This design was run with a modified .lib file in place of the original IHP SG13G2 PDK's. Gate delays, capacitances and power were changed (see the excerpt below), so these are not the results of the original IHP SG13G2. The PDK's .lef, .gds and wire RC files are unchanged.

<file path="src/rtl/xbee_frame_parser.sv">
// xbee_frame_parser: turns the XBee receiver byte stream into framed commands.
// Frame format: SOF, length (1..MAX_LEN), payload bytes, checksum, where a
// good frame has (sum(payload) + checksum) mod 256 == 8'hFF. The payload is
// written into an internal buffer as it arrives and is readable combinationally.
//
// Handshake: rx_ready is a level from the receiver that rises once per byte and
// stays high until the next start bit; one byte is consumed on its rising edge
// only. frame_valid / frame_err are single-cycle pulses with no back-pressure;
// the consumer must read the buffer after frame_valid and before the next SOF.
module xbee_frame_parser #(
  parameter int          MAX_LEN        = 16,
  parameter logic [7:0]  SOF_BYTE       = 8'h7E,
  parameter int          TIMEOUT_CYCLES = 1_000_000,
  localparam int         AW             = (MAX_LEN > 1) ? $clog2(MAX_LEN) : 1
) (
  input  logic          clk,
  input  logic          reset,
  input  logic [7:0]    rx_data,
  input  logic          rx_ready,
  input  logic [AW-1:0] rd_addr,
  output logic [7:0]    rd_data,
  output logic [7:0]    frame_len,
  output logic          frame_valid,
  output logic          frame_err,
  output logic [1:0]    err_code,
  output logic          busy
);

  localparam int TW = $clog2(TIMEOUT_CYCLES + 1);
  localparam logic [TW-1:0] TMO_LAST  = TW'(TIMEOUT_CYCLES - 1);
  localparam logic [7:0]    MAX_LEN_B = 8'(MAX_LEN);

  localparam logic [1:0] HUNT    = 2'd0;
  localparam logic [1:0] LEN     = 2'd1;
  localparam logic [1:0] PAYLOAD = 2'd2;
  localparam logic [1:0] CSUM    = 2'd3;

  localparam logic [1:0] ERR_NONE = 2'd0;
  localparam logic [1:0] ERR_LEN  = 2'd1;
  localparam logic [1:0] ERR_CSUM = 2'd2;
  localparam logic [1:0] ERR_TMO  = 2'd3;

  logic [1:0]    state_q, state_d;
  logic          rx_ready_q;
  logic [7:0]    len_q, len_d;
  logic [7:0]    count_q, count_d;
  logic [7:0]    csum_q, csum_d;
  logic [TW-1:0] timer_q, timer_d;
  logic [7:0]    frame_len_q, frame_len_d;
  logic [1:0]    err_code_q, err_code_d;
  logic          frame_valid_q, frame_valid_d;
  logic          frame_err_q, frame_err_d;
  logic          wr_en;
  logic          byte_stb;
  logic          timeout;
  logic [7:0]    csum_final;

  // Payload buffer, sized to a power of two so every rd_addr value is in range.
  logic [7:0] mem [0:(1<<AW)-1];

  assign byte_stb   = rx_ready & ~rx_ready_q;
  assign timeout    = (timer_q == TMO_LAST);
  assign csum_final = csum_q + rx_data;

  // Next-state logic: frame FSM, checksum/count accumulation and inter-byte timer.
  always_comb begin
    state_d       = state_q;
    len_d         = len_q;
    count_d       = count_q;
    csum_d        = csum_q;
    timer_d       = timer_q;
    frame_len_d   = frame_len_q;
    err_code_d    = err_code_q;
    frame_valid_d = 1'b0;
    frame_err_d   = 1'b0;
    wr_en         = 1'b0;

    if (state_q != HUNT) begin
      timer_d = byte_stb ? '0 : timer_q + 1'b1;
    end

    case (state_q)
      HUNT: begin
        timer_d = '0;
        if (byte_stb && rx_data == SOF_BYTE) begin
          csum_d  = '0;
          count_d = '0;
          state_d = LEN;
        end
      end
      LEN: begin
        // SOF_BYTE here is just a length value; there is no escaping.
        if (byte_stb) begin
          if (rx_data != 8'd0 && rx_data <= MAX_LEN_B) begin
            len_d   = rx_data;
            state_d = PAYLOAD;
          end else begin
            frame_err_d = 1'b1;
            err_code_d  = ERR_LEN;
            state_d     = HUNT;
          end
        end else if (timeout) begin
          frame_err_d = 1'b1;
          err_code_d  = ERR_TMO;
          state_d     = HUNT;
        end
      end
      PAYLOAD: begin
        if (byte_stb) begin
          wr_en   = 1'b1;
          csum_d  = csum_q + rx_data;
          count_d = count_q + 8'd1;
          if (count_d == len_q) begin
            state_d = CSUM;
          end
        end else if (timeout) begin
          frame_err_d = 1'b1;
          err_code_d  = ERR_TMO;
          state_d     = HUNT;
        end
      end
      CSUM: begin
        if (byte_stb) begin
          if (csum_final == 8'hFF) begin
            frame_len_d   = len_q;
            frame_valid_d = 1'b1;
            err_code_d    = ERR_NONE;
          end else begin
            frame_err_d = 1'b1;
            err_code_d  = ERR_CSUM;
          end
          state_d = HUNT;
        end else if (timeout) begin
          frame_err_d = 1'b1;
          err_code_d  = ERR_TMO;
          state_d     = HUNT;
        end
      end
      default: state_d = HUNT;
    endcase
  end

  // State registers; rx_ready_q resets high so an idle-high receiver gives no strobe.
  always_ff @(posedge clk or posedge reset) begin
    if (reset) begin
      state_q       <= HUNT;
      rx_ready_q    <= 1'b1;
      len_q         <= '0;
      count_q       <= '0;
      csum_q        <= '0;
      timer_q       <= '0;
      frame_len_q   <= '0;
      err_code_q    <= ERR_NONE;
      frame_valid_q <= 1'b0;
      frame_err_q   <= 1'b0;
    end else begin
      state_q       <= state_d;
      rx_ready_q    <= rx_ready;
      len_q         <= len_d;
      count_q       <= count_d;
      csum_q        <= csum_d;
      timer_q       <= timer_d;
      frame_len_q   <= frame_len_d;
      err_code_q    <= err_code_d;
      frame_valid_q <= frame_valid_d;
      frame_err_q   <= frame_err_d;
    end
  end

  // Payload write in place; contents are not reset and an aborted frame leaves debris.
  always_ff @(posedge clk) begin
    if (wr_en) begin
      mem[count_q[AW-1:0]] <= rx_data;
    end
  end

  assign rd_data     = mem[rd_addr];
  assign frame_len   = frame_len_q;
  assign frame_valid = frame_valid_q;
  assign frame_err   = frame_err_q;
  assign err_code    = err_code_q;
  assign busy        = (state_q != HUNT);

endmodule

</file>
<file path="config.mk">
export PLATFORM = ihp-sg13g2
export DESIGN_NAME = xbee_frame_parser
export DESIGN_NICKNAME = d
export VERILOG_FILES = /design/src/rtl/xbee_frame_parser.sv
export SDC_FILE = /design/constraint.sdc
export NUM_CORES = 1
export LEC_CHECK = 0
export BUFFER_PORTS_ARGS = -buffer_cell sg13g2_buf_2
export CAP_MARGIN = 0
export CORE_ASPECT_RATIO = 0.7
export CORE_UTILIZATION = 65
export DETAILED_ROUTE_END_ITERATION = 10
export GPL_ROUTABILITY_DRIVEN = 0
export GPL_TIMING_DRIVEN = 0
export HOLD_SLACK_MARGIN = 0.06
export LIB_FILES = /design/modified/sg13g2_stdcell_typ_1p20V_25C.lib
export PLACE_DENSITY = 0.93
export SLEW_MARGIN = 0
export SYNTH_ARGS = -nofsm -noshare
export SYNTH_HDL_FRONTEND = slang
export SYNTH_SLANG_ARGS = --single-unit
</file>
<file path="constraint.sdc">
create_clock -name clk -period 2.86 [get_ports clk]
set_clock_uncertainty 0.15 [all_clocks]
set_input_delay 0.286 -clock clk [delete_from_list [all_inputs] [get_ports clk]]
set_output_delay 0.286 -clock clk [all_outputs]
set_load 0.02 [all_outputs]
</file>
<file path="ihp-sg13g2_excerpts/config.mk">
# From ihp-sg13g2/config.mk (excerpt)
# The design's config.mk overrides what is set with ?=.
export DONT_USE_CELLS += \
sg13g2_lgcp_1 \
sg13g2_sighold \
sg13g2_slgcp_1 \
sg13g2_dfrbp_2
export IO_PLACER_V ?= Metal2
export IO_PLACER_H ?= Metal3
export CORE_MARGIN ?= 17.5
export PLACE_DENSITY ?= 0.65
export MIN_ROUTING_LAYER    ?= Metal2
export MAX_ROUTING_LAYER    ?= Metal5
</file>
<file path="ihp-sg13g2_excerpts/tech.lef">
# From ihp-sg13g2/lef/sg13g2_tech.lef (excerpt)
LAYER Metal2
  TYPE ROUTING ;
  DIRECTION VERTICAL ;
  PITCH 0.48 ;
  WIDTH 0.20 ;
END Metal2
LAYER Metal3
  TYPE ROUTING ;
  DIRECTION HORIZONTAL ;
  PITCH 0.42 ;
  WIDTH 0.20 ;
END Metal3
LAYER Metal4
  TYPE ROUTING ;
  DIRECTION VERTICAL ;
  PITCH 0.48 ;
  WIDTH 0.20 ;
END Metal4
LAYER Metal5
  TYPE ROUTING ;
  DIRECTION HORIZONTAL ;
  PITCH 0.42 ;
  WIDTH 0.20 ;
END Metal5
# From ihp-sg13g2/lef/sg13g2_stdcell.lef (excerpt)
SITE CoreSite
  CLASS CORE ;
  SIZE 0.48 BY 3.78 ;
END CoreSite
</file>
<file path="ihp-sg13g2_excerpts/setRC.tcl">
# From ihp-sg13g2/setRC.tcl (excerpt)
# Resistance in kohm and capacitance in pF, per um of wire. Final timing uses extracted values instead.
set_layer_rc -layer Metal2 -resistance 2.53519E-03 -capacitance 1.69121E-04
set_layer_rc -layer Metal3 -resistance 1.54329E-03 -capacitance 1.82832E-04
set_layer_rc -layer Metal4 -resistance 6.31424E-04 -capacitance 1.66454E-04
set_layer_rc -layer Metal5 -resistance 6.84051E-04 -capacitance 8.57431E-05
set_wire_rc -signal -resistance 2.07259E-03 -capacitance 1.73072E-04
set_wire_rc -clock -resistance 2.48603E-03 -capacitance 1.44812E-04
</file>
<file path="ihp-sg13g2_excerpts/modified/cells.lib">
/* modified .lib: these are not the original PDK's values */
/* An excerpt, not the whole library; the values are the modified ones that the flow read. It holds,
   for a selection of cell families, the type with the most instances after synthesis (run 1). Some
   cells of the worst setup path after synthesis (run 1) are included. Delay tables are given for
   some arcs of that path, cut to the rows and columns near its slews and loads. Where several
   tables fit an arc's edges, the slowest sets its delay; tables that set no delay on this path are
   left out. The other tables are samples, cut to their first index points. Everything else is left
   out. */
/* /design/modified/sg13g2_stdcell_typ_1p20V_25C.lib (modified) */
library (sg13g2_stdcell_typ_1p20V_25C) {
  delay_model : table_lookup;
  capacitive_load_unit (1,pf);
  leakage_power_unit : "1pW";
  time_unit : "1ns";
  voltage_unit : "1V";
  nom_voltage : 1.2;
  power_lut_template (POWER_7x7ds1) {
    variable_1 : input_transition_time;
    variable_2 : total_output_net_capacitance;
  }
  lu_table_template (TIMING_DELAY_7x7ds1) {
    variable_1 : input_net_transition;
    variable_2 : total_output_net_capacitance;
  }
  power_lut_template (passive_POWER_7x1ds1) {
    variable_1 : input_transition_time;
  }
  cell (sg13g2_a21oi_1) {
    area : 9.072;
    cell_leakage_power : 116.767;
    pin (Y) {
      direction : "output";
      function : "!((A1*A2)+B1)";
      max_capacitance : 0.3;
      timing () {
        related_pin : "A1";
        timing_sense : negative_unate;
        timing_type : combinational;
        cell_rise (TIMING_DELAY_7x7ds1) {
          index_1 ("0.0186, 0.0966");
          index_2 ("0.001, 0.0234, 0.039");
          values ( \
            "0.0347135, 0.13224, 0.198865", \
            "0.0537594, 0.15626, 0.223198" \
          );
        }
      }
    }
    pin (A1) {
      direction : "input";
      capacitance : 0.00322489;
      rise_capacitance : 0.00319493;
      fall_capacitance : 0.00325485;
    }
    pin (A2) {
      direction : "input";
      capacitance : 0.00326295;
      rise_capacitance : 0.00331253;
      fall_capacitance : 0.00321338;
    }
    pin (B1) {
      direction : "input";
      capacitance : 0.00307977;
      rise_capacitance : 0.00315522;
      fall_capacitance : 0.00300434;
    }
  }
  cell (sg13g2_and2_1) {
    area : 9.072;
    cell_leakage_power : 78.4377;
    pin (X) {
      direction : "output";
      function : "(A*B)";
      max_capacitance : 0.3;
      timing () {
        related_pin : "A";
        timing_sense : positive_unate;
        timing_type : combinational;
        cell_rise (TIMING_DELAY_7x7ds1) {
          index_1 ("0.0186, 0.0966, 0.174");
          index_2 ("0.001, 0.0234");
          values ( \
            "0.0457453, 0.0932066", \
            "0.0679562, 0.116089", \
            "0.0825316, 0.131235" \
          );
        }
      }
    }
    pin (A) {
      direction : "input";
      capacitance : 0.00236458;
      rise_capacitance : 0.00236626;
      fall_capacitance : 0.00236289;
    }
    pin (B) {
      direction : "input";
      capacitance : 0.00235859;
      rise_capacitance : 0.00240823;
      fall_capacitance : 0.00230895;
    }
  }
  cell (sg13g2_buf_1) {
    area : 7.2576;
    cell_leakage_power : 68.3965;
    pin (X) {
      direction : "output";
      function : "A";
      max_capacitance : 0.3;
      timing () {
        related_pin : "A";
        timing_sense : positive_unate;
        timing_type : combinational;
        cell_rise (TIMING_DELAY_7x7ds1) {
          index_1 ("0.0186, 0.0966, 0.174");
          index_2 ("0.0234, 0.039, 0.0648, 0.108");
          values ( \
            "0.0772611, 0.106457, 0.154649, 0.235149", \
            "0.0999828, 0.129226, 0.177342, 0.257966", \
            "0.114422, 0.14361, 0.191807, 0.272323" \
          );
        }
      }
    }
    pin (A) {
      direction : "input";
      capacitance : 0.00230866;
      rise_capacitance : 0.00233858;
      fall_capacitance : 0.00227873;
    }
  }
  cell (sg13g2_dfrbpq_1) {
    area : 48.9888;
    cell_leakage_power : 510.516;
    pin (Q) {
      direction : "output";
      function : "IQ";
      max_capacitance : 0.3;
      timing () {
        related_pin : "CLK";
        timing_sense : non_unate;
        timing_type : rising_edge;
        cell_rise (TIMING_DELAY_7x7ds1) {
          index_1 ("0.0186, 0.0966, 0.174");
          index_2 ("0.001, 0.0234, 0.039");
          values ( \
            "0.104729, 0.148443, 0.177464", \
            "0.129902, 0.174, 0.2031", \
            "0.1471, 0.191118, 0.22021" \
          );
        }
      }
    }
    pin (CLK) {
      direction : "input";
      capacitance : 0.00243732;
      rise_capacitance : 0.00261303;
      fall_capacitance : 0.00223232;
      internal_power () {
        rise_power (passive_POWER_7x1ds1) {
          index_1 ("0.0186, 0.0966");
          values ( \
            "0.0178958, 0.01727" \
          );
        }
      }
    }
    pin (D) {
      direction : "input";
      capacitance : 0.00124927;
      rise_capacitance : 0.00124039;
      fall_capacitance : 0.00125815;
    }
    pin (RESET_B) {
      direction : "input";
      capacitance : 0.00447626;
      rise_capacitance : 0.004485;
      fall_capacitance : 0.00446897;
    }
    ff (IQ,IQN) {
      clear : "RESET_B'";
      clocked_on : "CLK";
      next_state : "D";
    }
  }
  cell (sg13g2_inv_1) {
    area : 5.4432;
    cell_leakage_power : 63.0032;
    pin (Y) {
      direction : "output";
      function : "!(A)";
      max_capacitance : 0.3;
      timing () {
        related_pin : "A";
        timing_sense : negative_unate;
        timing_type : combinational;
        cell_rise (TIMING_DELAY_7x7ds1) {
          index_1 ("0.0186, 0.0966, 0.174");
          index_2 ("0.001, 0.0234, 0.039");
          values ( \
            "0.0135727, 0.056032, 0.0845704", \
            "0.02629, 0.0840701, 0.113746", \
            "0.0326431, 0.10628, 0.139416" \
          );
        }
      }
    }
    pin (A) {
      direction : "input";
      capacitance : 0.00255203;
      rise_capacitance : 0.00259809;
      fall_capacitance : 0.00250598;
    }
  }
  cell (sg13g2_mux2_1) {
    area : 18.144;
    cell_leakage_power : 256.193;
    pin (X) {
      direction : "output";
      function : "(!S*A0)+(S*A1)";
      max_capacitance : 0.3;
      internal_power () {
        related_pin : "S";
        rise_power (POWER_7x7ds1) {
          index_1 ("0.0186, 0.0966, 0.174");
          index_2 ("0.001, 0.0234");
          values ( \
            "0.0147044, 0.0153209", \
            "0.0145564, 0.0151417", \
            "0.0145059, 0.0149765" \
          );
        }
      }
    }
    pin (A0) {
      direction : "input";
      capacitance : 0.00283616;
      rise_capacitance : 0.00287947;
      fall_capacitance : 0.00279284;
    }
    pin (A1) {
      direction : "input";
      capacitance : 0.0029423;
      rise_capacitance : 0.00298544;
      fall_capacitance : 0.00289917;
    }
    pin (S) {
      direction : "input";
      capacitance : 0.00515132;
      rise_capacitance : 0.00519852;
      fall_capacitance : 0.00510411;
    }
  }
  cell (sg13g2_mux4_1) {
    area : 38.1024;
    pin (X) {
      direction : "output";
      function : "(A0*(!S0*!S1))+(A1*(S0*!S1))+(A2*(!S0*S1))+(A3*(S0*S1))";
      max_capacitance : 0.3;
      timing () {
        related_pin : "A3";
        timing_sense : positive_unate;
        timing_type : combinational;
        cell_fall (TIMING_DELAY_7x7ds1) {
          index_1 ("0.0186, 0.0966");
          index_2 ("0.001, 0.0234, 0.039");
          values ( \
            "0.118436, 0.174288, 0.201916", \
            "0.139537, 0.195292, 0.223098" \
          );
        }
      }
      timing () {
        related_pin : "S0";
        timing_sense : negative_unate;
        timing_type : combinational;
        when : "(A2 * !A3 * S1)";
        cell_fall (TIMING_DELAY_7x7ds1) {
          index_1 ("0.174, 0.3294");
          index_2 ("0.001, 0.0234");
          values ( \
            "0.179183, 0.234876", \
            "0.204825, 0.260387" \
          );
        }
      }
    }
    pin (A0) {
      direction : "input";
      capacitance : 0.00283805;
      rise_capacitance : 0.0028824;
      fall_capacitance : 0.0027937;
    }
    pin (A1) {
      direction : "input";
      capacitance : 0.00281493;
      rise_capacitance : 0.00285656;
      fall_capacitance : 0.00277332;
    }
    pin (A2) {
      direction : "input";
      capacitance : 0.00283667;
      rise_capacitance : 0.00287926;
      fall_capacitance : 0.00279409;
    }
    pin (A3) {
      direction : "input";
      capacitance : 0.00289967;
      rise_capacitance : 0.00294106;
      fall_capacitance : 0.00285826;
    }
    pin (S0) {
      direction : "input";
      capacitance : 0.00841376;
      rise_capacitance : 0.0100273;
      fall_capacitance : 0.00680024;
    }
    pin (S1) {
      direction : "input";
      capacitance : 0.00511841;
      rise_capacitance : 0.00517477;
      fall_capacitance : 0.00506206;
    }
  }
  cell (sg13g2_nand2_1) {
    area : 7.2576;
    cell_leakage_power : 45.4975;
    pin (Y) {
      direction : "output";
      function : "!(A*B)";
      max_capacitance : 0.3;
      timing () {
        related_pin : "A";
        timing_sense : negative_unate;
        timing_type : combinational;
        cell_rise (TIMING_DELAY_7x7ds1) {
          index_1 ("0.0186, 0.0966");
          index_2 ("0.001, 0.0234, 0.039");
          values ( \
            "0.0136308, 0.0521162, 0.0780576", \
            "0.0262234, 0.0777078, 0.104575" \
          );
        }
      }
    }
    pin (A) {
      direction : "input";
      capacitance : 0.00253962;
      rise_capacitance : 0.00257632;
      fall_capacitance : 0.00250291;
    }
    pin (B) {
      direction : "input";
      capacitance : 0.00262075;
      rise_capacitance : 0.00272451;
      fall_capacitance : 0.00251698;
    }
  }
  cell (sg13g2_nor2_1) {
    area : 7.2576;
    cell_leakage_power : 90.3866;
    pin (Y) {
      direction : "output";
      function : "!(A+B)";
      max_capacitance : 0.3;
      timing () {
        related_pin : "A";
        timing_sense : negative_unate;
        timing_type : combinational;
        cell_rise (TIMING_DELAY_7x7ds1) {
          index_1 ("0.0186, 0.0966");
          index_2 ("0.001, 0.0234, 0.039");
          values ( \
            "0.0356557, 0.146979, 0.223292", \
            "0.055769, 0.173434, 0.250003" \
          );
        }
      }
    }
    pin (A) {
      direction : "input";
      capacitance : 0.00340556;
      rise_capacitance : 0.00337364;
      fall_capacitance : 0.00343748;
    }
    pin (B) {
      direction : "input";
      capacitance : 0.00326935;
      rise_capacitance : 0.0033519;
      fall_capacitance : 0.00318678;
    }
  }
  cell (sg13g2_o21ai_1) {
    area : 9.072;
    cell_leakage_power : 65.8528;
    pin (Y) {
      direction : "output";
      function : "!((A1+A2)*B1)";
      max_capacitance : 0.3;
      timing () {
        related_pin : "A1";
        timing_sense : negative_unate;
        timing_type : combinational;
        cell_rise (TIMING_DELAY_7x7ds1) {
          index_1 ("0.0186, 0.0966");
          index_2 ("0.001, 0.0234, 0.039");
          values ( \
            "0.062831, 0.210209, 0.311125", \
            "0.0896274, 0.24067, 0.341852" \
          );
        }
      }
      internal_power () {
        related_pin : "B1";
        rise_power (POWER_7x7ds1) {
          index_1 ("0.0186, 0.0966, 0.174");
          index_2 ("0.001, 0.0234");
          values ( \
            "0.00281361, 0.00366683", \
            "0.00255881, 0.0032747", \
            "0.00280515, 0.00303438" \
          );
        }
      }
    }
    pin (A1) {
      direction : "input";
      capacitance : 0.00279839;
      rise_capacitance : 0.00287527;
      fall_capacitance : 0.0027215;
    }
    pin (A2) {
      direction : "input";
      capacitance : 0.0027727;
      rise_capacitance : 0.00292786;
      fall_capacitance : 0.00261754;
    }
    pin (B1) {
      direction : "input";
      capacitance : 0.00266399;
      rise_capacitance : 0.00273868;
      fall_capacitance : 0.0025893;
    }
  }
  cell (sg13g2_or2_1) {
    area : 9.072;
    cell_leakage_power : 73.5328;
    pin (X) {
      direction : "output";
      function : "(A+B)";
      max_capacitance : 0.3;
      timing () {
        related_pin : "A";
        timing_sense : positive_unate;
        timing_type : combinational;
        cell_rise (TIMING_DELAY_7x7ds1) {
          index_1 ("0.0186, 0.0966");
          index_2 ("0.001, 0.0234, 0.039");
          values ( \
            "0.0417114, 0.0905323, 0.122673", \
            "0.0692125, 0.118421, 0.1506" \
          );
        }
      }
    }
    pin (A) {
      direction : "input";
      capacitance : 0.00244406;
      rise_capacitance : 0.00243471;
      fall_capacitance : 0.00245341;
    }
    pin (B) {
      direction : "input";
      capacitance : 0.00227415;
      rise_capacitance : 0.00232547;
      fall_capacitance : 0.00222282;
    }
  }
  cell (sg13g2_tiehi) {
    area : 7.2576;
    cell_leakage_power : 54.0015;
    pin (L_HI) {
      direction : "output";
      function : "1";
    }
  }
  cell (sg13g2_xor2_1) {
    area : 14.5152;
    cell_leakage_power : 164.487;
    pin (X) {
      direction : "output";
      function : "(A^B)";
      max_capacitance : 0.3;
      timing () {
        related_pin : "A";
        timing_sense : non_unate;
        timing_type : combinational;
        cell_rise (TIMING_DELAY_7x7ds1) {
          index_1 ("0.0186, 0.0966");
          index_2 ("0.001, 0.0234, 0.039");
          values ( \
            "0.0510918, 0.16588, 0.244499", \
            "0.0759855, 0.194677, 0.273551" \
          );
        }
      }
    }
    pin (A) {
      direction : "input";
      capacitance : 0.00597508;
      rise_capacitance : 0.0060462;
      fall_capacitance : 0.00590396;
    }
    pin (B) {
      direction : "input";
      capacitance : 0.00534103;
      rise_capacitance : 0.00542544;
      fall_capacitance : 0.00525663;
    }
  }
}
</file>
The following results are with the modified .lib, not the original.
== Use of the excerpt's cells after synthesis (run 1) ==
{| class="wikitable"
|+ Instances and area
! library cell !! count !! area (sq um)
|-
| dfrbpq_1 || 187 || 9160.9
|-
| mux2_1 || 122 || 2213.6
|-
| buf_1 || 62 || 450.0
|-
| o21ai_1 || 56 || 508.0
|-
| nand2_1 || 52 || 377.4
|-
| nor2_1 || 48 || 348.4
|-
| mux4_1 || 40 || 1524.1
|-
| xor2_1 || 21 || 304.8
|-
| and2_1 || 14 || 127.0
|-
| inv_1 || 13 || 70.8
|-
| a21oi_1 || 12 || 108.9
|-
| or2_1 || 4 || 36.3
|-
| tiehi || 1 || 7.3
|-
| other types (27) || 131 || 1620.1
|-
| all cells || 763 || 16857.4
|}

== Slew, load and delay along the worst setup path after synthesis (run 1) ==
No wires, ideal clock.

* Path type: input to output
* Arrival at the input port: 0.2860 ns

{| class="wikitable"
|+ Arcs
! library cell !! arc !! edge in and out !! input slew (ns) !! fanout !! load capacitance (pF) !! arc delay (ns)
|-
| buf_1 || A->X || rise->rise || 0.0000 || 5 || 0.0271 || 0.0787
|-
| buf_1 || A->X || rise->rise || 0.0793 || 10 || 0.1003 || 0.2385
|-
| mux4_1 || S0->X || rise->fall || 0.2773 || 1 || 0.0029 || 0.2008
|-
| mux4_1 || A3->X || fall->fall || 0.0294 || 1 || 0.0200 || 0.1687
|}

* Data arrival time: 0.9728 ns
* Data required time: 2.4240 ns
* Path slack: 1.4512 ns

The following results are with the modified .lib, not the original.
==> results_dict.tcl, run 1 <==
set metrics [dict create \
    overflow 0 \
    first_global_vias 7263 \
    p_per_area_nw_per_um2 479 \
    metal3_length_um 15900 \
    postRouteAntennaNets 0 \
    grt_pass1_wl_um 56300 \
    ys_types 40 \
    hold_depth 1 \
    area_growth_pct 20.9 \
    reg2reg_slack_ns 1.14 \
    synth_top_cell_by_area "dfrbpq_1" \
    hold_path_end "mem[5][1]$_DFFE_PP_" \
    ys_warn_count 1 \
    hpwl_um 23600 \
    fin_nets 1062 \
    route.detailed.drc 0 \
    syn_area_per_cell_um2 22.1 \
    die_area_um2 38600 \
    num_io_pins 36 \
    worstReg2RegStart "csum_q[1]$_DFFE_PP0P_" \
    crit_type "register to register" \
    holdCritStartpoint "mem[5][1]$_DFFE_PP_" \
    drv_fanout 1 \
    first_iter_violations 558 \
    cap_viol_max_count 0 \
    start_util_pct 66.4 \
    final-setup-viol-count 0 \
    rows 35 \
    antenna_found_initial 0 \
    grt_use_metal4_pct 1.15 \
    ys_seq_elements 187 \
    dr.pass1.iters 5 \
    finalSetupTns_ns 0 \
    cts_tree "done" \
    max_slew_margin_pct 85.0 \
    grt_max_degree 17 \
    synthesis.area_um2 16900 \
    min_period_ns 1.72 \
    io_buffers 26 \
    hold_viol 0 \
    metal4_length_um 2730 \
    n_tap_cell 0 \
    required_ns 2.87 \
    die_w_um 227 \
    clk_pin_slew_ns 0.02 \
    wl_metal2_um 18400 \
    grt-busiest-layer "Metal2" \
    drt-total-wl_um 37100 \
    clock_path_buffers 3 \
    place_inst 968 \
    diodes 0 \
    tightest_slew_ns 0.377 \
    outcome "finished, violations left" \
    fill_cells 811 \
    htree_levels 5 \
    violations "fanout limit" \
    cts-root-buf "buf_8" \
    cts_resized 0 \
    clock_latency_ns 0.24 \
    stdcell_count 1050 \
    yosys-top-cells-area "dfrbpq_1, mux2_1, mux4_1" \
    vias 7146 \
    coreArea_um2 25400 \
    drive_gt1_share_pct 9.52 \
    slew_violations 0 \
    rsz0062_at_grt "no" \
    crit_arrival_ns 1.73 \
    fmax_ghz 0.580 \
    max-vdd-ir-drop_v 0.00642 \
    viasPerCell 6.81 \
    p_leak_nw 432 \
    synth_top_area_share_pct 54.3 \
    synth_ff_type "dfrbpq_1" \
    min_path_type "register to register" \
    grt_usage_pct 13.1 \
    reg2regPathDepth 11 \
    period_share_pct 60.3 \
    synthCells 763 \
    fp.dieH_um 170 \
    start_kind "register" \
    critPathCaptureType "register" \
    clock-sinks 187 \
    wire_per_inst_um 35.3 \
    synth_seq_area_share_pct 54.3 \
    crit_fanout 8 \
    numCtsBuffers 49 \
    grt_use_metal3_pct 20.0 \
    use_metal2_pct 32.7 \
    r2r_end "frame_len[4]$_DFFE_PP0P_" \
]
==> per-layer routing <==
metal / vias to the layer above / share of wire (%)
Metal5: - / 0.13
Metal4: 10 / 7.4
Metal3: 417 / 43
Metal2: 3394 / 50
Metal1: 3325 / -
==> layout by cell type, fill, tap and decap left out, types with 17 or more instances in the layout <==
cell type / instances
dlygate4sd3_1: 28
nor2_1: 48
mux2_1: 122
buf_1: 114
xor2_1: 21
tiehi: 128
o21ai_1: 56
buf_8: 38
xnor2_1: 18
dfrbpq_1: 187
buf_2: 32
nand2_1: 52
buf_16: 17
inv_1: 18
mux4_1: 40
==> what timing repair did <==
item,4_1_cts,5_1_grt
setup buffers,0,0
hold endpoints to repair,27,1
hold buffers,27,1
endpoints found under the setup margin,0,0
==> report_power, final <==
part / total (mW) / switching [mW] / internal (mW)
logic: 0.619 / 0.296 / 0.323
registers: 5.95 / 0.0341 / 5.92
clock network: 3.19 / 0.822 / 2.37
==> logic make-up after synthesis <==
kind of cell | synth area share [%]
simple gates | 9.77
mux | 22.4
flops | 54.3
other cells | 0.0431
compound gates | 5.43
buf+inv | 4.64
xor+xnor | 3.36
==> per-stage QoR <==
step	worst slack, ns	power, mW	hold WS, ns	util, %	instance area [µm²]
after CTS	1.15	9.72	0.0600	80.2	20400
after global routing	1.07	9.90	0.0646	80.2	20400
after detailed placement	1.14	6.54	0.0360	72.4	18400
final	1.14	9.76	0.0588	80.2	20400
after floorplan	1.45	6.39	0.0246	-	17800
after global placement	1.27	6.49	0.0302	70.9	18000
==> cells in the mapped netlist, types with 2 or more instances <==
| library cell | count |
|---|---|
| mux2_1 | 122 |
| and4_1 | 2 |
| and2_1 | 14 |
| a22oi_1 | 4 |
| a21o_1 | 11 |
| or2_1 | 4 |
| xor2_1 | 21 |
| buf_8 | 5 |
| nor2b_1 | 7 |
| inv_1 | 13 |
| nor2_1 | 48 |
| or3_1 | 3 |
| buf_4 | 3 |
| nor2_2 | 2 |
| xnor2_1 | 18 |
| nand3b_1 | 4 |
| nor3_1 | 8 |
| dfrbpq_1 | 187 |
| a221oi_1 | 7 |
| nand3_1 | 12 |
| and3_1 | 3 |
| nand2_1 | 52 |
| a21oi_1 | 12 |
| buf_1 | 62 |
| o21ai_1 | 56 |
| mux2_2 | 2 |
| nand4_1 | 6 |
| nor4_1 | 6 |
| mux4_1 | 40 |
| buf_2 | 6 |
| nand2b_1 | 14 |
==> worst max path at each step <==
stage                               start                        to  slack, ns
global route        csum_q[1]$_DFFE_PP0P_  frame_len[4]$_DFFE_PP0P_       1.07
finish              csum_q[1]$_DFFE_PP0P_  frame_len[4]$_DFFE_PP0P_       1.14
CTS                            rd_addr[2]                rd_data[5]       1.15
floorplan                      rd_addr[2]                rd_data[0]       1.45
detailed placement             rx_data[1]  frame_len[1]$_DFFE_PP0P_       1.14
global placement               rd_addr[2]                rd_data[3]       1.27
==> sequential cells by signal, indices dropped and copies added (netlist names) <==
register	cells
frame_len	8
timer_q	20
len_q	8
frame_valid	1
err_code	2
mem	128
csum_q	8
frame_err	1
count_q	8
state_q	2
rx_ready_q	1
==> worst max-delay path, stage by stage, from the launching register on <==
cell      delay (ns)
dfrbpq_1        0.14
buf_16          0.06
or2_1           0.08
a221oi_1        0.14
buf_4           0.10
a21o_1          0.10
a21o_1          0.11
mux2_2          0.14
a221oi_1        0.21
buf_4           0.12
buf_1           0.16
mux2_1          0.14
==> cell type report <==
type / count / area, µm² / share of cell area, %
timing repair buffer: 106 / 1070 / 5.25
clock inverter: 5 / 27.2 / 0.134
clock buffer: 49 / 1500 / 7.38
inverter: 13 / 70.8 / 0.347
sequential: 187 / 9160 / 44.9
tie: 128 / 929 / 4.56
multi-input combinational: 485 / 6910 / 33.9
buffer: 77 / 711 / 3.49
No activity file was read; power rests on OpenSTA's default activity.
==> inputs of run 2 (changes only) <==
Settings changed: CORE_UTILIZATION 65 to 55, PLACE_DENSITY 0.93 to 0.84.
Clock period 2.86 ns to 1.5 ns, I/O delays scaled along.
The following results are with the modified .lib, not the original.
==> results_dict.tcl, run 2 (synthesis results as in run 1) <==
set metrics [dict create \
    path_buf_inv 4 \
    metal4_length_um 1060 \
    crit_fanout 8 \
    metal3_length_um 15700 \
    min_period_ns 1.46 \
    fill_cells 1214 \
    utilization_pct 69.5 \
    area_growth_pct 23.6 \
    reg2reg_slack_ns 0.06 \
    first_global_vias 6955 \
    dp_worst_setup_slack_ns -0.0770 \
    clock_latency_ns 0.24 \
    viasPerCell 6.19 \
    fin_nets 1091 \
    wire_per_inst_um 30.8 \
    antenna_found_initial 0 \
    final-setup-viol-count 0 \
    crit_type "primary input to register" \
    tightest_slew_ns 0.329 \
    first_iter_violations 491 \
    wl_metal2_um 16500 \
    n_tap_cell 0 \
    layout_commonest_cell "dfrbpq_1" \
    netSwitchingPower_mw 2.11 \
    min_path_type "register to register" \
    p_leak_nw 666 \
    cap_viol_max_count 0 \
    hpwl_um 23100 \
    drive_gt1_share_pct 9.64 \
    p_int_mw 16.4 \
    drv_fanout 1 \
    largest_register_ff_count 128 \
    slew_violations 0 \
    postRouteAntennaNets 0 \
    violations "fanout limit" \
    num_io_pins 36 \
    numCtsBuffers 49 \
    dr.pass1.iters 5 \
    drt-total-wl_um 33200 \
    max_slew_margin_pct 86.9 \
    start_util_pct 56.2 \
    rows 38 \
    clock-sinks 187 \
    hold_viol 0 \
    vias 6680 \
    crit_arrival_ns 1.47 \
    required_ns 1.51 \
    critPathCaptureType "register" \
    p_per_area_nw_per_um2 890 \
    seq_area_um2 9160 \
    power_mw 18.5 \
    grt_max_degree 17 \
    max-vdd-ir-drop_v 0.0198 \
    clk_pin_slew_ns 0.02 \
    holdWs_ns 0.0573 \
    diodes 0 \
    clock_path_buffers 3 \
    cpPeakStageDelay_ns 0.26 \
    fp.dieH_um 181 \
    outcome "finished, violations left" \
    die_w_um 244 \
    htree_levels 5 \
    final_cell_mix "dfrbpq_1, tiehi, mux2_1" \
    start_kind "primary input" \
    comb_power_share_pct 6.2 \
    fmax_ghz 0.685 \
    die_area_um2 44300 \
    grt_usage_pct 10.1 \
    io_buffers 26 \
    layout_setup_ws_ns 0.0397 \
    grt_pass1_wl_um 50800 \
    slowest_stage "dlygate4sd3_1" \
    seqPwrFrac_pct 61.2 \
    multi_input_area_um2 6920 \
    sw_frac_of_total_pct 11.4 \
    crit_chain "buf_8, dlygate4sd3_1, nor2_1, o21ai_1, a22oi_1, a21o_1, mux2_2, a221oi_1, buf_4, buf_4, mux2_1" \
    clkPwrFrac_pct 32.6 \
    cts_tree "done" \
    overflow 0 \
    cts-root-buf "buf_8" \
    rsz0062_at_grt "no" \
    coreArea_um2 30000 \
    route.detailed.drc 0 \
    period_share_pct 97.4 \
    cpMostUsedCell "buf_4" \
    critical_path.top_delay_family "compound AO/OA/AOI/OAI gates" \
]
==> run 2: cell types whose count changed in the layout (fill, tap and decap cells not counted), sizes merged <==
cell / previous run / this run
dlygate4sd3: 28 / 53
buf: 204 / 208
==> run 2: power groups by stage <==
stage                     Combinational [mW]  Sequential, mW  Clock, mW
final                                   1.16            11.3       6.04
after global routing                    1.23            11.3       6.28
after CTS                               1.13            11.3       6.04
after detailed placement                1.06            11.4          0
after global placement                 0.972            11.4          0
after floorplan                        0.789            11.4          0
==> run 2: per-layer routing <==
layer / track usage [%] / vias up / share of wire [%]
Metal5: 0 / - / 0
Metal1: - / 3376 / -
Metal3: 17.5 / 187 / 47
Metal4: 0.329 / 2 / 3.2
Metal2: 22.9 / 3115 / 50
==> run 2: final timing paths <==
path | from | end | cells after the start
setup / recovery | rx_data[1] | frame_len[4]$_DFFE_PP0P_ | 11
setup reg to reg | csum_q[1]$_DFFE_PP0P_ | frame_len[4]$_DFFE_PP0P_ | 11
min in group asynchronous | reset | timer_q[7]$_DFF_PP0_ | 4
hold reg to reg | mem[14][1]$_DFFE_PP_ | mem[14][1]$_DFFE_PP_ | 1
max in group asynchronous | reset | frame_len[6]$_DFFE_PP0P_ | 7
hold / removal | mem[14][1]$_DFFE_PP_ | mem[14][1]$_DFFE_PP_ | 1
==> run 2: area by class of cell <==
type / count / share of cell area (%)
Sequential cell: 187 / 44.0
Multi-Input combinational cell: 485 / 33.2
Timing Repair Buffer: 135 / 7.29
Clock buffer: 49 / 7.22
Tie cell: 128 / 4.46
Buffer: 77 / 3.41
Inverter: 13 / 0.340
Clock inverter: 5 / 0.131
==> run 2: repair_timing <==
item,4_1_cts,5_1_grt
setup buffers,0,3
endpoints found under the hold margin,62,0
resized for setup,1,4
endpoints found under the setup margin,8,14
pin swaps,0,3
hold buffers,53,0
==> run 2: through the flow <==
stage,area [µm²],std cells,setup TNS [ns]
floorplan,17800,890,0
detailed placement,18400,969,-0.592
global placement,18000,916,0
finish,20800,1079,0
global route,20800,1079,0
CTS,20800,1076,0
==> inputs of run 3 (changes only) <==
Clock period 1.5 ns to 1.2 ns, I/O delays scaled along.
The following results are with the modified .lib, not the original.
==> results_dict.tcl, run 3 (synthesis results as in run 1) <==
set metrics [dict create \
    fin_area_um2 21500 \
    crit_cells 10 \
    htree_levels 5 \
    holdCritStartpoint "mem[11][7]$_DFFE_PP_" \
    grt_pass1_wl_um 52200 \
    min_period_ns 1.39 \
    start_util_pct 56.2 \
    dr.pass1.iters 5 \
    clk_pin_slew_ns 0.02 \
    numCtsBuffers 49 \
    viasPerCell 6.41 \
    metal3_length_um 16100 \
    n_tap_cell 0 \
    final_cell_mix "dfrbpq_1, tiehi, mux2_1" \
    overflow 0 \
    top_layer "Metal5" \
    drt-total-wl_um 35800 \
    critPathCaptureType "register" \
    diodes 0 \
    first_global_vias 7072 \
    crit_chain "or2_1, a221oi_1, buf_4, a21o_1, a21o_1, mux2_2, a221oi_1, buf_4, buf_16, mux2_1" \
    fp.dieH_um 181 \
    layout_setup_ws_ns -0.193 \
    max_slew_margin_pct 86.8 \
    clock-sinks 187 \
    violations "fanout limit, setup timing" \
    postRouteAntennaNets 0 \
    critical_path.top_delay_family "compound AO/OA/AOI/OAI gates" \
    p_leak_nw 642 \
    grt_usage_pct 10.3 \
    cap_viol_max_count 0 \
    slowest_stage "a221oi_1" \
    fin_nets 1134 \
    dp_worst_setup_slack_ns -0.323 \
    slew_violations 0 \
    crit_fanout 8 \
    outcome "finished, violations left" \
    wl_metal2_um 17500 \
    startpoint "csum_q[1]$_DFFE_PP0P_" \
    first_iter_violations 611 \
    crit_type "register to register" \
    cts-root-buf "buf_8" \
    cpPeakStageDelay_ns 0.17 \
    hold_viol 0 \
    fmax_ghz 0.718 \
    tightest_slew_ns 0.330 \
    r2r_end "frame_len[4]$_DFFE_PP0P_" \
    min_path_type "register to register" \
    final-setup-viol-count 11 \
    rows 38 \
    metal4_length_um 2090 \
    clock_latency_ns 0.24 \
    required_ns 1.21 \
    place_inst 968 \
    drive_gt1_share_pct 13.4 \
    stdcell_count 1123 \
    drv_fanout 1 \
    start_kind "register" \
    hpwl_um 23300 \
    clock_path_buffers 3 \
    die_area_um2 44300 \
    worstReg2RegStart "csum_q[1]$_DFFE_PP0P_" \
    layout_commonest_cell "dfrbpq_1" \
    route.detailed.drc 0 \
    reg2reg_slack_ns -0.19 \
    vias 7193 \
    cts_tree "done" \
    wire_per_inst_um 31.9 \
    path_buf_inv 3 \
    largest_register_ff_count 128 \
    crit_end "frame_len[4]$_DFFE_PP0P_" \
    rsz0062_at_grt "yes" \
    crit_arrival_ns 1.40 \
    dpl_cell_area_um2 18400 \
    p_per_area_nw_per_um2 1090 \
    max-vdd-ir-drop_v 0.0187 \
    period_share_pct 116 \
    io_buffers 26 \
    grt_max_degree 17 \
    num_io_pins 36 \
    coreArea_um2 30000 \
    area_growth_pct 27.3 \
    finalSetupTns_ns -1.67 \
    power_mw 23.4 \
    reg2regPathDepth 10 \
    die_w_um 244 \
    antenna_found_initial 0 \
]
-- run 3: worst min-delay path by stage --
| stage | endpoint | slack [ns] | cells after the start |
|---|---|---|---|
| 2_1_floorplan | rx_ready_q$_DFF_PP1_ | 0.003 | 1 |
| 3_3_place_gp | mem[0][4]$_DFFE_PP_ | 0.03 | 2 |
| 3_5_place_dp | mem[8][3]$_DFFE_PP_ | 0.04 | 2 |
| 4_1_cts | frame_len[1]$_DFFE_PP0P_ | 0.06 | 1 |
| 5_1_grt | mem[10][2]$_DFFE_PP_ | 0.07 | 1 |
| 6_report | mem[11][7]$_DFFE_PP_ | 0.06 | 1 |
-- run 3: per-stage QoR --
stage,hold WS [ns],util (%)
6_report,0.0582,71.6
5_1_grt,0.0651,71.6
4_1_cts,0.0602,70.5
3_5_place_dp,0.0352,61.3
3_3_place_gp,0.0310,60.1
2_1_floorplan,0.00301,-
-- run 3: repair_timing --
action	4_1_cts	5_1_grt
setup endpoints to repair	142	145
pin swaps	11	26
hold buffers	63	3
gates resized for setup	30	38
endpoints found under the hold margin	85	2
setup buffers	17	21
-- run 3: cell type report --
type	count	area, µm²
plain buffers	75	702
clock inverters	5	27.2
tie cells	128	929
inverters	13	70.8
repair buffers	180	2110
flip-flops and latches	187	9170
fillers	1147	8520
multi-input cells	485	6950
clock buffers	50	1510
-- run 3: layer usage --
metal / up-vias / global-route usage, %
Metal1: 3476 / -
Metal5: - / 0.0870
Metal3: 353 / 17.6
Metal4: 12 / 0.107
Metal2: 3352 / 24.1
-- run 3: where the power goes --
group	internal, mW	switching (mW)
Sequential	14.1	0.0768
Combinational	0.937	0.719
Clock	5.66	1.91
Total	20.7	2.71
